===== src/rtl/im_loader.sv =====
// Program loader: assembles big-endian words from a UART byte stream, writes them
// to consecutive instruction-memory addresses and releases the CPU when loading ends.
module im_loader #(
  parameter int             len       = 32,
  parameter int             NB_BYTE   = 8,
  parameter int             NB_ADDR   = 10,
  parameter logic [len-1:0] HALT_WORD = 32'hFFFF_FFFF
) (
  input  logic               i_clk,
  input  logic               i_rst,
  input  logic [NB_BYTE-1:0] i_rx_data,
  input  logic               i_rx_valid,
  input  logic               i_start,
  output logic               o_im_wr_en,
  output logic [NB_ADDR-1:0] o_im_wr_addr,
  output logic [len-1:0]     o_im_wr_data,
  output logic               o_cpu_enable,
  output logic               o_busy,
  output logic               o_done,
  output logic               o_overflow,
  output logic [NB_ADDR:0]   o_word_count
);

  localparam int             LANES = len / NB_BYTE;
  localparam int             CW    = $clog2(LANES);
  localparam logic [NB_ADDR:0] DEPTH = {1'b1, {NB_ADDR{1'b0}}};

  typedef enum logic [1:0] {IDLE, COLLECT, WRITE, DONE} state_t;

  state_t             state_q, state_d;
  logic [CW-1:0]      cnt_q, cnt_d;
  logic [len-1:0]     shift_q, shift_d;
  logic [NB_ADDR-1:0] addr_q, addr_d;
  logic [NB_ADDR:0]   wcnt_q, wcnt_d;
  logic               wr_en_q, wr_en_d;
  logic [NB_ADDR-1:0] wr_addr_q, wr_addr_d;
  logic [len-1:0]     wr_data_q, wr_data_d;
  logic               ovf_q, ovf_d;
  logic               busy_q, done_q, cpu_en_q;

  always_comb begin
    // NOTE: every variable gets a default first so no path can infer a latch.
    state_d   = state_q;
    cnt_d     = cnt_q;
    shift_d   = shift_q;
    addr_d    = addr_q;
    wcnt_d    = wcnt_q;
    wr_en_d   = 1'b0;
    wr_addr_d = wr_addr_q;
    wr_data_d = wr_data_q;
    ovf_d     = ovf_q;

    case (state_q)
      IDLE: begin
        if (i_rx_valid) begin
          shift_d = {i_rx_data, {(len-NB_BYTE){1'b0}}};
          cnt_d   = CW'(1);
          state_d = COLLECT;
        end
      end
      COLLECT: begin
        if (i_rx_valid) begin
          // Byte number cnt_q lands in lane LANES-1-cnt_q, so the first byte ends up MSB.
          for (int l = 0; l < LANES; l++) begin
            if (cnt_q == CW'(LANES-1-l)) shift_d[l*NB_BYTE +: NB_BYTE] = i_rx_data;
          end
          if (cnt_q == CW'(LANES-1)) begin
            cnt_d   = '0;
            state_d = WRITE;
          end else begin
            cnt_d = cnt_q + CW'(1);
          end
        end
      end
      WRITE: begin
        if (shift_q == HALT_WORD) begin
          state_d = DONE;
        end else begin
          wr_en_d   = 1'b1;
          wr_addr_d = addr_q;
          wr_data_d = shift_q;
          addr_d    = addr_q + NB_ADDR'(1);
          wcnt_d    = wcnt_q + (NB_ADDR+1)'(1);
          if (wcnt_d == DEPTH) begin
            state_d = DONE;
            ovf_d   = 1'b1;
          end else begin
            state_d = IDLE;
          end
        end
        // A strobe in the write cycle opens the next word unless loading just ended.
        if (state_d != DONE && i_rx_valid) begin
          shift_d = {i_rx_data, {(len-NB_BYTE){1'b0}}};
          cnt_d   = CW'(1);
          state_d = COLLECT;
        end
      end
      DONE: begin
        if (i_start) begin
          state_d = IDLE;
          ovf_d   = 1'b0;
          addr_d  = '0;
          wcnt_d  = '0;
          cnt_d   = '0;
        end
      end
    endcase
  end

  always_ff @(posedge i_clk or negedge i_rst) begin
    if (!i_rst) begin
      state_q   <= IDLE;
      cnt_q     <= '0;
      shift_q   <= '0;
      addr_q    <= '0;
      wcnt_q    <= '0;
      wr_en_q   <= 1'b0;
      wr_addr_q <= '0;
      wr_data_q <= '0;
      ovf_q     <= 1'b0;
      busy_q    <= 1'b0;
      done_q    <= 1'b0;
      cpu_en_q  <= 1'b0;
    end else begin
      // NOTE: non-blocking assignments so every register samples pre-edge values.
      state_q   <= state_d;
      cnt_q     <= cnt_d;
      shift_q   <= shift_d;
      addr_q    <= addr_d;
      wcnt_q    <= wcnt_d;
      wr_en_q   <= wr_en_d;
      wr_addr_q <= wr_addr_d;
      wr_data_q <= wr_data_d;
      ovf_q     <= ovf_d;
      busy_q    <= (state_d == COLLECT) || (state_d == WRITE);
      done_q    <= (state_d == DONE);
      cpu_en_q  <= (state_d == DONE);
    end
  end

  assign o_im_wr_en   = wr_en_q;
  assign o_im_wr_addr = wr_addr_q;
  assign o_im_wr_data = wr_data_q;
  assign o_cpu_enable = cpu_en_q;
  assign o_busy       = busy_q;
  assign o_done       = done_q;
  assign o_overflow   = ovf_q;
  assign o_word_count = wcnt_q;

endmodule


===== config.mk =====
export PLATFORM = asap7
export DESIGN_NAME = im_loader
export DESIGN_NICKNAME = d
export VERILOG_FILES = /design/src/rtl/im_loader.sv
export SDC_FILE = /design/constraint.sdc
export NUM_CORES = 1
export LEC_CHECK = 0
export ABC_CLOCK_PERIOD_IN_PS = 624
export BUFFER_PORTS_ARGS = -buffer_cell BUFx2_ASAP7_75t_R
export CAP_MARGIN = 10
export CORE_MARGIN = 0.75
export CORE_UTILIZATION = 63
export CORNER = TC
export CTS_BUF_LIST = BUFx16f_ASAP7_75t_R
export CTS_CLUSTER_DIAMETER = 50
export DETAILED_ROUTE_END_ITERATION = 8
export PLACE_DENSITY_LB_ADDON = 0.2
export RECOVER_POWER = 100
export SLEW_MARGIN = 20
export SYNTH_ARGS = -nofsm -noshare
export SYNTH_HDL_FRONTEND = slang
export SYNTH_SLANG_ARGS = --single-unit

===== constraint.sdc =====
# times in ps, capacitances in fF
create_clock -name i_clk -period 624 [get_ports i_clk]
set_clock_uncertainty 15 [all_clocks]
set_input_delay 124.8 -clock i_clk [delete_from_list [all_inputs] [get_ports i_clk]]
set_output_delay 124.8 -clock i_clk [all_outputs]
set_load 2 [all_outputs]

* After elaboration in Yosys (flattened, before gate mapping) *
Cells that the tools add are included.

word-level totals
  register bits after elaboration = 103
  logic and storage cells = 89
  input port bits = 12
  output and inout port bits = 58

cells by class
  bitwise logic cells = 1
  equal/unequal tests = 22
  reduce and logical (&&, ||, !) cells = 14
  add/subtract/negate cells = 3
  muxes and demuxes = 35

operator list
  operator               number
  $mux 32                3
  $pmux 32 s3            1
  $eq 32x32->1 const B   1
  $mux 8                 4
  $mux 2                 13
  $mux 11                2
  $ne 2x2->1 const B     11
  $pmux 11 s2            1
  $mux 10                2
  $pmux 10 s2            1
  $reduce_and 5->1       4
  $pmux 2 s4             2
  $eq 2x2->1 const B     6
  $add 11x1->11 const B  1
  $eq 11x11->1 const B   1
  $add 10x1->10 const B  1
  $reduce_and 4->1       2
  $eq 2x1->1 const B     3
  $mux 1                 5
  $logic_not 2->1        2
  $reduce_and 3->1       1
  $reduce_bool 3->1      1
  $add 2x1->2 const B    1
  $pmux 1 s2             1
  5 further kinds        5

* Logic depth before layout (Yosys ltp) *
Gate-level depths: netlist (run 1).

  depth in word-level cells = 11
  gate-level depth with buffers = 8
  depth with buffers taken out = 7

* Worst setup path before layout (run 1) *
OpenSTA, ideal clock, no wires.

  path type = register to register
  start point = register wcnt_q[2], in the netlist o_word_count[2]
  end point = register shift_q[24]
  data arrival time = 296.2 ps
  buffers on the path = 1
  period minus slack after synthesis = 330.0 ps
  path slack = 294.0 ps
  library setup time = 18.8 ps
  required time = 590.2 ps
  cell stages (with the launch flop) = 8
  cell sequence = DFFASRHQNx1 > OR5x1 > OR4x1 > NOR2x2 > OA21x2 > BUFx6f > OR3x1 > OA21x2

between the ends
  cells in the longest elaborated chain, start to end = 9

RTL lines
  what                               RTL line  RTL
  from (decl)                        34        logic [NB_ADDR:0] wcnt_q, wcnt_d;
  from (signal assigned)             130       wcnt_q <= wcnt_d;
  $add 11x1->11                      83        wcnt_d = wcnt_q + (NB_ADDR+1)'(1);
  $eq 11x11->1                       84        if (wcnt_d == DEPTH) begin
  $mux 2                             84
  $mux 2                             76        if (shift_q == HALT_WORD) begin
  $mux 2                             53        case (state_q)
  $ne 2x2->1                         92        if (state_d != DONE && i_rx_valid) begin
  $logic_and 1x1->1                  92
  $ne 2x2->1 (no source line)        -
  $reduce_and 5->1 (no source line)  -
  to (signal assigned)               128       shift_q <= shift_d;
  to (decl)                          32        logic [len-1:0] shift_q, shift_d;

Every way passes these cells. The select of a mux whose other input is x is not followed.
A chain may end at the register's enable or synchronous reset.

* Worst setup path in the final report (run 1) *
  start point = register shift_q[19]
  end point = register wcnt_q[7], in the netlist o_word_count[7]

between the ends
  cells in the longest elaborated chain, start to end = 3

RTL lines
  what                               RTL line
  $eq 32x32->1                       76
  $ne 2x2->1 (no source line)        -
  $reduce_and 3->1 (no source line)  -

Every way passes these cells.

==> run summary, run 1 <==
Detailed Route Iter0 Violations: 193
CTS tree: built
Worst setup path category: reg2reg
CP Cell Sequence: OR4x1, OR2x2, OR4x1, NAND2x1, INVx1, BUFx3, AOI22x1
Power per cell area: 10430 nW/um^2
CTS Buf Count: 9
FMAX: 1872 MHz
Largest net degree at the start of global routing: 65
Crit-path max cell delay: 134 ps
Vias in the first global route: 4525
Fin crit share: 85.62%
Maximum clock path buffer count: 2
Num rows: 39
Leading area contributor after synthesis: DFFASRHQNx1
Area grow syn2layout: 18.71%
Gr usage total: 11.39%
Syn_area_per_cell: 0.1465 um^2
Syn. warnings: 1
Post-CTS sizing: 0
VDD IR max: 6172 uV
First-pass GRT wire length: 2173 um
Slew Viols, Final: 0
CP top delay family: buffers and inverters
Crit path top cell by count: OR4x1
Slowest-stage cell, CP: INVx1
Post-DRT Antenna Nets: 0
Hold EP: o_im_wr_addr[0]
Share of cells above drive strength 1: 26.39%
Port bufs: 69
Fraction of registers with async set/reset: 100.0%
Die outline width: 12.10 um
Drt pass-1 iters: 4
Die Footprint: 146.3 um^2
Critical Path Source Type: flop
Nets: 655
ANT cells: 0
CTS root buffer: BUFx16f
Synth unique cells: 32
Top cells by count, synth: DFFASRHQNx1 (103), INVx1 (98), OA21x2 (56)
Worst Reg-to-Reg Cells: 7
Post-synth top area share: 55.19%
Final hold violations: 0
DP HPWL: 967.2 um
CTS hold repair buffers: 0
IO Pins: 70
Slew HR: 9.200%
Total Wirelength: 1340 um
Outcome: completed
Core area: 111.5 um^2
Hold Crit Start: o_im_wr_addr[0]
Overflow left after global routing: 0
Post-CTS Setup Inserts: 0
Seq/Total Area, Yosys: 55.19%
RD Place Congestion: 0.6201
Wire length per cell: 1.846 um
Final WS setup: 89.71 ps
DRC viols: 0
Via/cell ratio: 6.884
CTS Sinks: 103
MaxCap Viol Count: 0
Synth Cell Area: 70.74 um^2
Worst-path fanout max: 40
Synthesized flop and latch total: 103
Worst Max-Slew Pin Slew: 290.6 ps
Buf/Inv on CP: 2
Skew-Pair Late Insertion Delay: 49 ps
Area contributors post-synth: DFFASRHQNx1 (55%), OA21x2 (8.1%), INVx1 (6.1%)
Hold Crit Depth: 1
Height of the die: 12.10 um
Pre-CTS setup slack: 158.3 ps
Cells after Synth: 483
CP startpoint: shift_q[19]
# H-tree levels: 3
Worst flop-to-flop path startpoint: shift_q[19]
Initial Util: 63.47%
Type of the most critical hold path: reg2reg
Worst-path clk slew: 12 ps
TNS Setup: 0 ps
Most frequent cell after synthesis: DFFASRHQNx1
CP Data Required Time: 636 ps
Vias: 4998
RSZ-0062 raised after global routing: false
Top FF cell, synth: DFFASRHQNx1
R2R Path End: o_word_count[7]
Critical Path End Type: flop
CP Data Arrival Time: 546 ps
Final setup vio count: 0
Crit path time final: 534.3 ps
Reg2Reg Setup Slack: 90 ps
LEAKAGE: 55.41 nW
## worst max path at each step
stage | end | slack (ps) | cells past startpoint
after detailed placement | o_word_count[7] | 158 | 7
after floorplan | shift_q[24] | 294 | 7
after global placement | o_word_count[7] | 170 | 7
after global routing | o_word_count[7] | 68 | 7
after CTS | o_word_count[7] | 159 | 7
final | o_word_count[7] | 90 | 7
## logic make-up (layout without fill, tap and decap cells)
logic type	Yosys count	after routing	share of synthesized area [%]
simple gates	133	133	17.09
compound gates	117	117	17.58
flops	103	103	55.19
xor+xnor	4	4	0.9068
other cells	1	103	0.06183
buf+inv	125	188	9.171
## metal layers
metal	routed length [um]	GRT usage (%)
M7	0	0
M6	0	0
M5	37	3.109
M4	175	3.785
M3	682	22.96
M2	444	26.48
## cell usage in the layout (no fill, tap or decap), types with 9 or more instances in the layout
cell / instances
NOR2x1: 12
AO32x1: 17
NAND2x1: 14
OR3x1: 47
INVx1: 100
BUFx2: 71
AND3x1: 22
OA21x2: 56
AO21x1: 22
OR4x1: 16
AND2x2: 9
BUFx16f: 9
DFFASRHQNx1: 103
TIEHIx1: 103
## final cells by class
type / instances / area, um^2
Tap cell: 78 / 2.274
Clock inverter: 7 / 0.4957
Timing Repair Buffer: 73 / 5.351
Inverter: 99 / 4.330
Multi-Input combinational cell: 254 / 25.09
Fill cell: 571 / 27.47
Sequential cell: 103 / 39.05
Tie cell: 103 / 4.505
Clock buffer: 9 / 2.887
## flip-flops by register name, summed over array words and instances (netlist names)
register	flops
cnt_q	2
state_q	2
addr_q	10
o_im_wr_en	1
o_word_count	11
shift_q	32
o_im_wr_addr	10
o_im_wr_data	32
o_overflow	1
o_busy	1
o_cpu_enable	1
## where the power goes
group | switching [mW] | internal, mW
Sequential | 0.0454 | 0.300
Clock | 0.0761 | 0.103
Combinational | 0.184 | 0.167
## stage by stage
step           util (%)  hold slack, ps  area, um^2  power, mW  instances
3_3_place_gp      72.44           44.05       80.73     0.6926        710
4_1_cts           75.47           43.99       84.11     0.8771        726
6_report          75.35           43.58       83.98     0.8759        726
3_5_place_dp      72.44           44.29       80.73     0.6987        710
2_1_floorplan         -           41.23       75.20     0.6201        585
5_1_grt           75.35           45.69       83.98     0.9035        726
Note: power is estimated with default switching activity, not from simulation.
==> run 2: changes to the inputs <==
--- a/config.mk
+++ b/config.mk
@@ -15,7 +15,6 @@
 export CTS_CLUSTER_DIAMETER = 50
 export DETAILED_ROUTE_END_ITERATION = 8
 export PLACE_DENSITY_LB_ADDON = 0.2
-export RECOVER_POWER = 100
 export SLEW_MARGIN = 20
 export SYNTH_ARGS = -nofsm -noshare
 export SYNTH_HDL_FRONTEND = slang
==> run summary, run 2 (same netlist as run 1, synthesis figures left out) <==
DP HPWL: 967.2 um
CTS Sinks: 103
Power Total: 876.9 uW
CP Data Arrival Time: 486 ps
CTS root buffer: BUFx16f
Most frequent cells in the layout: DFFASRHQNx1 (103), TIEHIx1 (103), INVx1 (99)
Final WS setup: 149.7 ps
First-pass GRT wire length: 2173 um
Initial Util: 63.47%
Die Footprint: 146.3 um^2
Combinational share of power: 40.1%
Largest net degree at the start of global routing: 65
Critical Path End Type: flop
R2R Path End: o_word_count[7]
Type of the most critical hold path: reg2reg
Nets: 655
Worst-path clk slew: 13 ps
# H-tree levels: 3
Drt pass-1 iters: 4
Die outline width: 12.10 um
Psw: 306.2 uW
Vias in the first global route: 4525
Hold EP: o_im_wr_addr[0]
Worst Reg-to-Reg Cells: 7
Maximum clock path buffer count: 2
Outcome: completed
Total Wirelength: 1346 um
Reg2Reg Setup Slack: 150 ps
Fin crit share: 76.02%
Height of the die: 12.10 um
Hold Crit Depth: 1
ANT cells: 0
Switching share of total power: 34.92%
Core area: 111.5 um^2
Hold Crit Start: o_im_wr_addr[0]
RD Place Congestion: 0.6201
Critical Path Source Type: flop
Clock power share: 20.5%
RSZ-0062 raised after global routing: false
CP Data Required Time: 636 ps
Vias: 4924
Wire length per cell: 1.854 um
Reg area: 39.05 um^2
Crit path time final: 474.3 ps
LEAKAGE: 55.68 nW
Via/cell ratio: 6.782
Port bufs: 69
Area of the multi-input gates: 25.17 um^2
VDD IR max: 6196 uV
IO Pins: 70
Final hold violations: 0
Slew HR: 37.95%
Num rows: 39
Register share of total power: 39.4%
Util after Layout: 75.47%
TNS Setup: 0 ps
P_int: 570.6 uW
Post-CTS Setup Inserts: 0
Share of cells above drive strength 1: 26.85%
CTS hold repair buffers: 0
Worst flop-to-flop path startpoint: shift_q[19]
Detailed Route Iter0 Violations: 180
MaxCap Viol Count: 0
Skew-Pair Late Insertion Delay: 49 ps
Slew Viols, Final: 0
CTS tree: built
Pre-CTS setup slack: 158.3 ps
Gr usage total: 11.39%
FMAX: 2108 MHz
Worst-path fanout max: 40
Worst setup path category: reg2reg
Overflow left after global routing: 0
Post-DRT Antenna Nets: 0
Area grow syn2layout: 18.90%
Worst Max-Slew Pin Slew: 198.6 ps
Final setup vio count: 0
Power per cell area: 10430 nW/um^2
Fillers: 570
CTS Buf Count: 9
DRC viols: 0
Post-CTS sizing: 0
==> run 2: how the worst max path moves through the flow <==
stage	startpoint	end	slack [ps]	cells after the start
after global routing	shift_q[19]	o_word_count[7]	132	7
after global placement	shift_q[19]	o_word_count[7]	170	7
after detailed placement	shift_q[19]	o_word_count[7]	158	7
final	shift_q[19]	o_word_count[7]	150	7
after floorplan	o_word_count[2]	shift_q[24]	294	7
after CTS	shift_q[19]	o_word_count[7]	159	7
==> run 2: cell type report <==
| type | instances | area share (%) |
|---|---|---|
| timing repair buffer | 73 | 6.414 |
| clock inverter | 7 | 0.5894 |
| sequential | 103 | 46.42 |
| multi-input combinational | 254 | 29.92 |
| clock buffer | 9 | 3.432 |
| tap | 78 | 2.704 |
| tie | 103 | 5.356 |
| inverter | 99 | 5.166 |
==> run 2: through the flow <==
step | instance area [um^2] | hold WS [ps] | cells
2_1_floorplan | 75.20 | 41.23 | 585
3_3_place_gp | 80.73 | 44.05 | 710
3_5_place_dp | 80.73 | 44.29 | 710
4_1_cts | 84.11 | 43.99 | 726
5_1_grt | 84.11 | 45.69 | 726
6_report | 84.11 | 43.60 | 726
==> run 2: worst max-delay path, stage by stage, from the launching register on <==
cell,delay (ps)
DFFASRHQNx1,61
OR4x1,48
OR2x2,27
OR4x1,54
NAND2x1,63
INVx2,86
BUFx3,60
AOI22x1,21
==> run 2: power groups by stage <==
stage	clock (mW)	combinational (mW)	sequential, mW
detailed placement	0	0.349	0.349
CTS	0.179	0.352	0.346
global route	0.185	0.369	0.350
floorplan	0	0.284	0.336
finish	0.180	0.351	0.346
global placement	0	0.345	0.347
==> run 2: metal layers <==
layer	vias to the layer above	wire [um]	track usage, %
M7	-	0	0
M6	0	0	0
M5	0	39	3.109
M4	59	178	3.785
M3	398	685	22.96
M2	2649	442	26.48
M1	1818	-	-
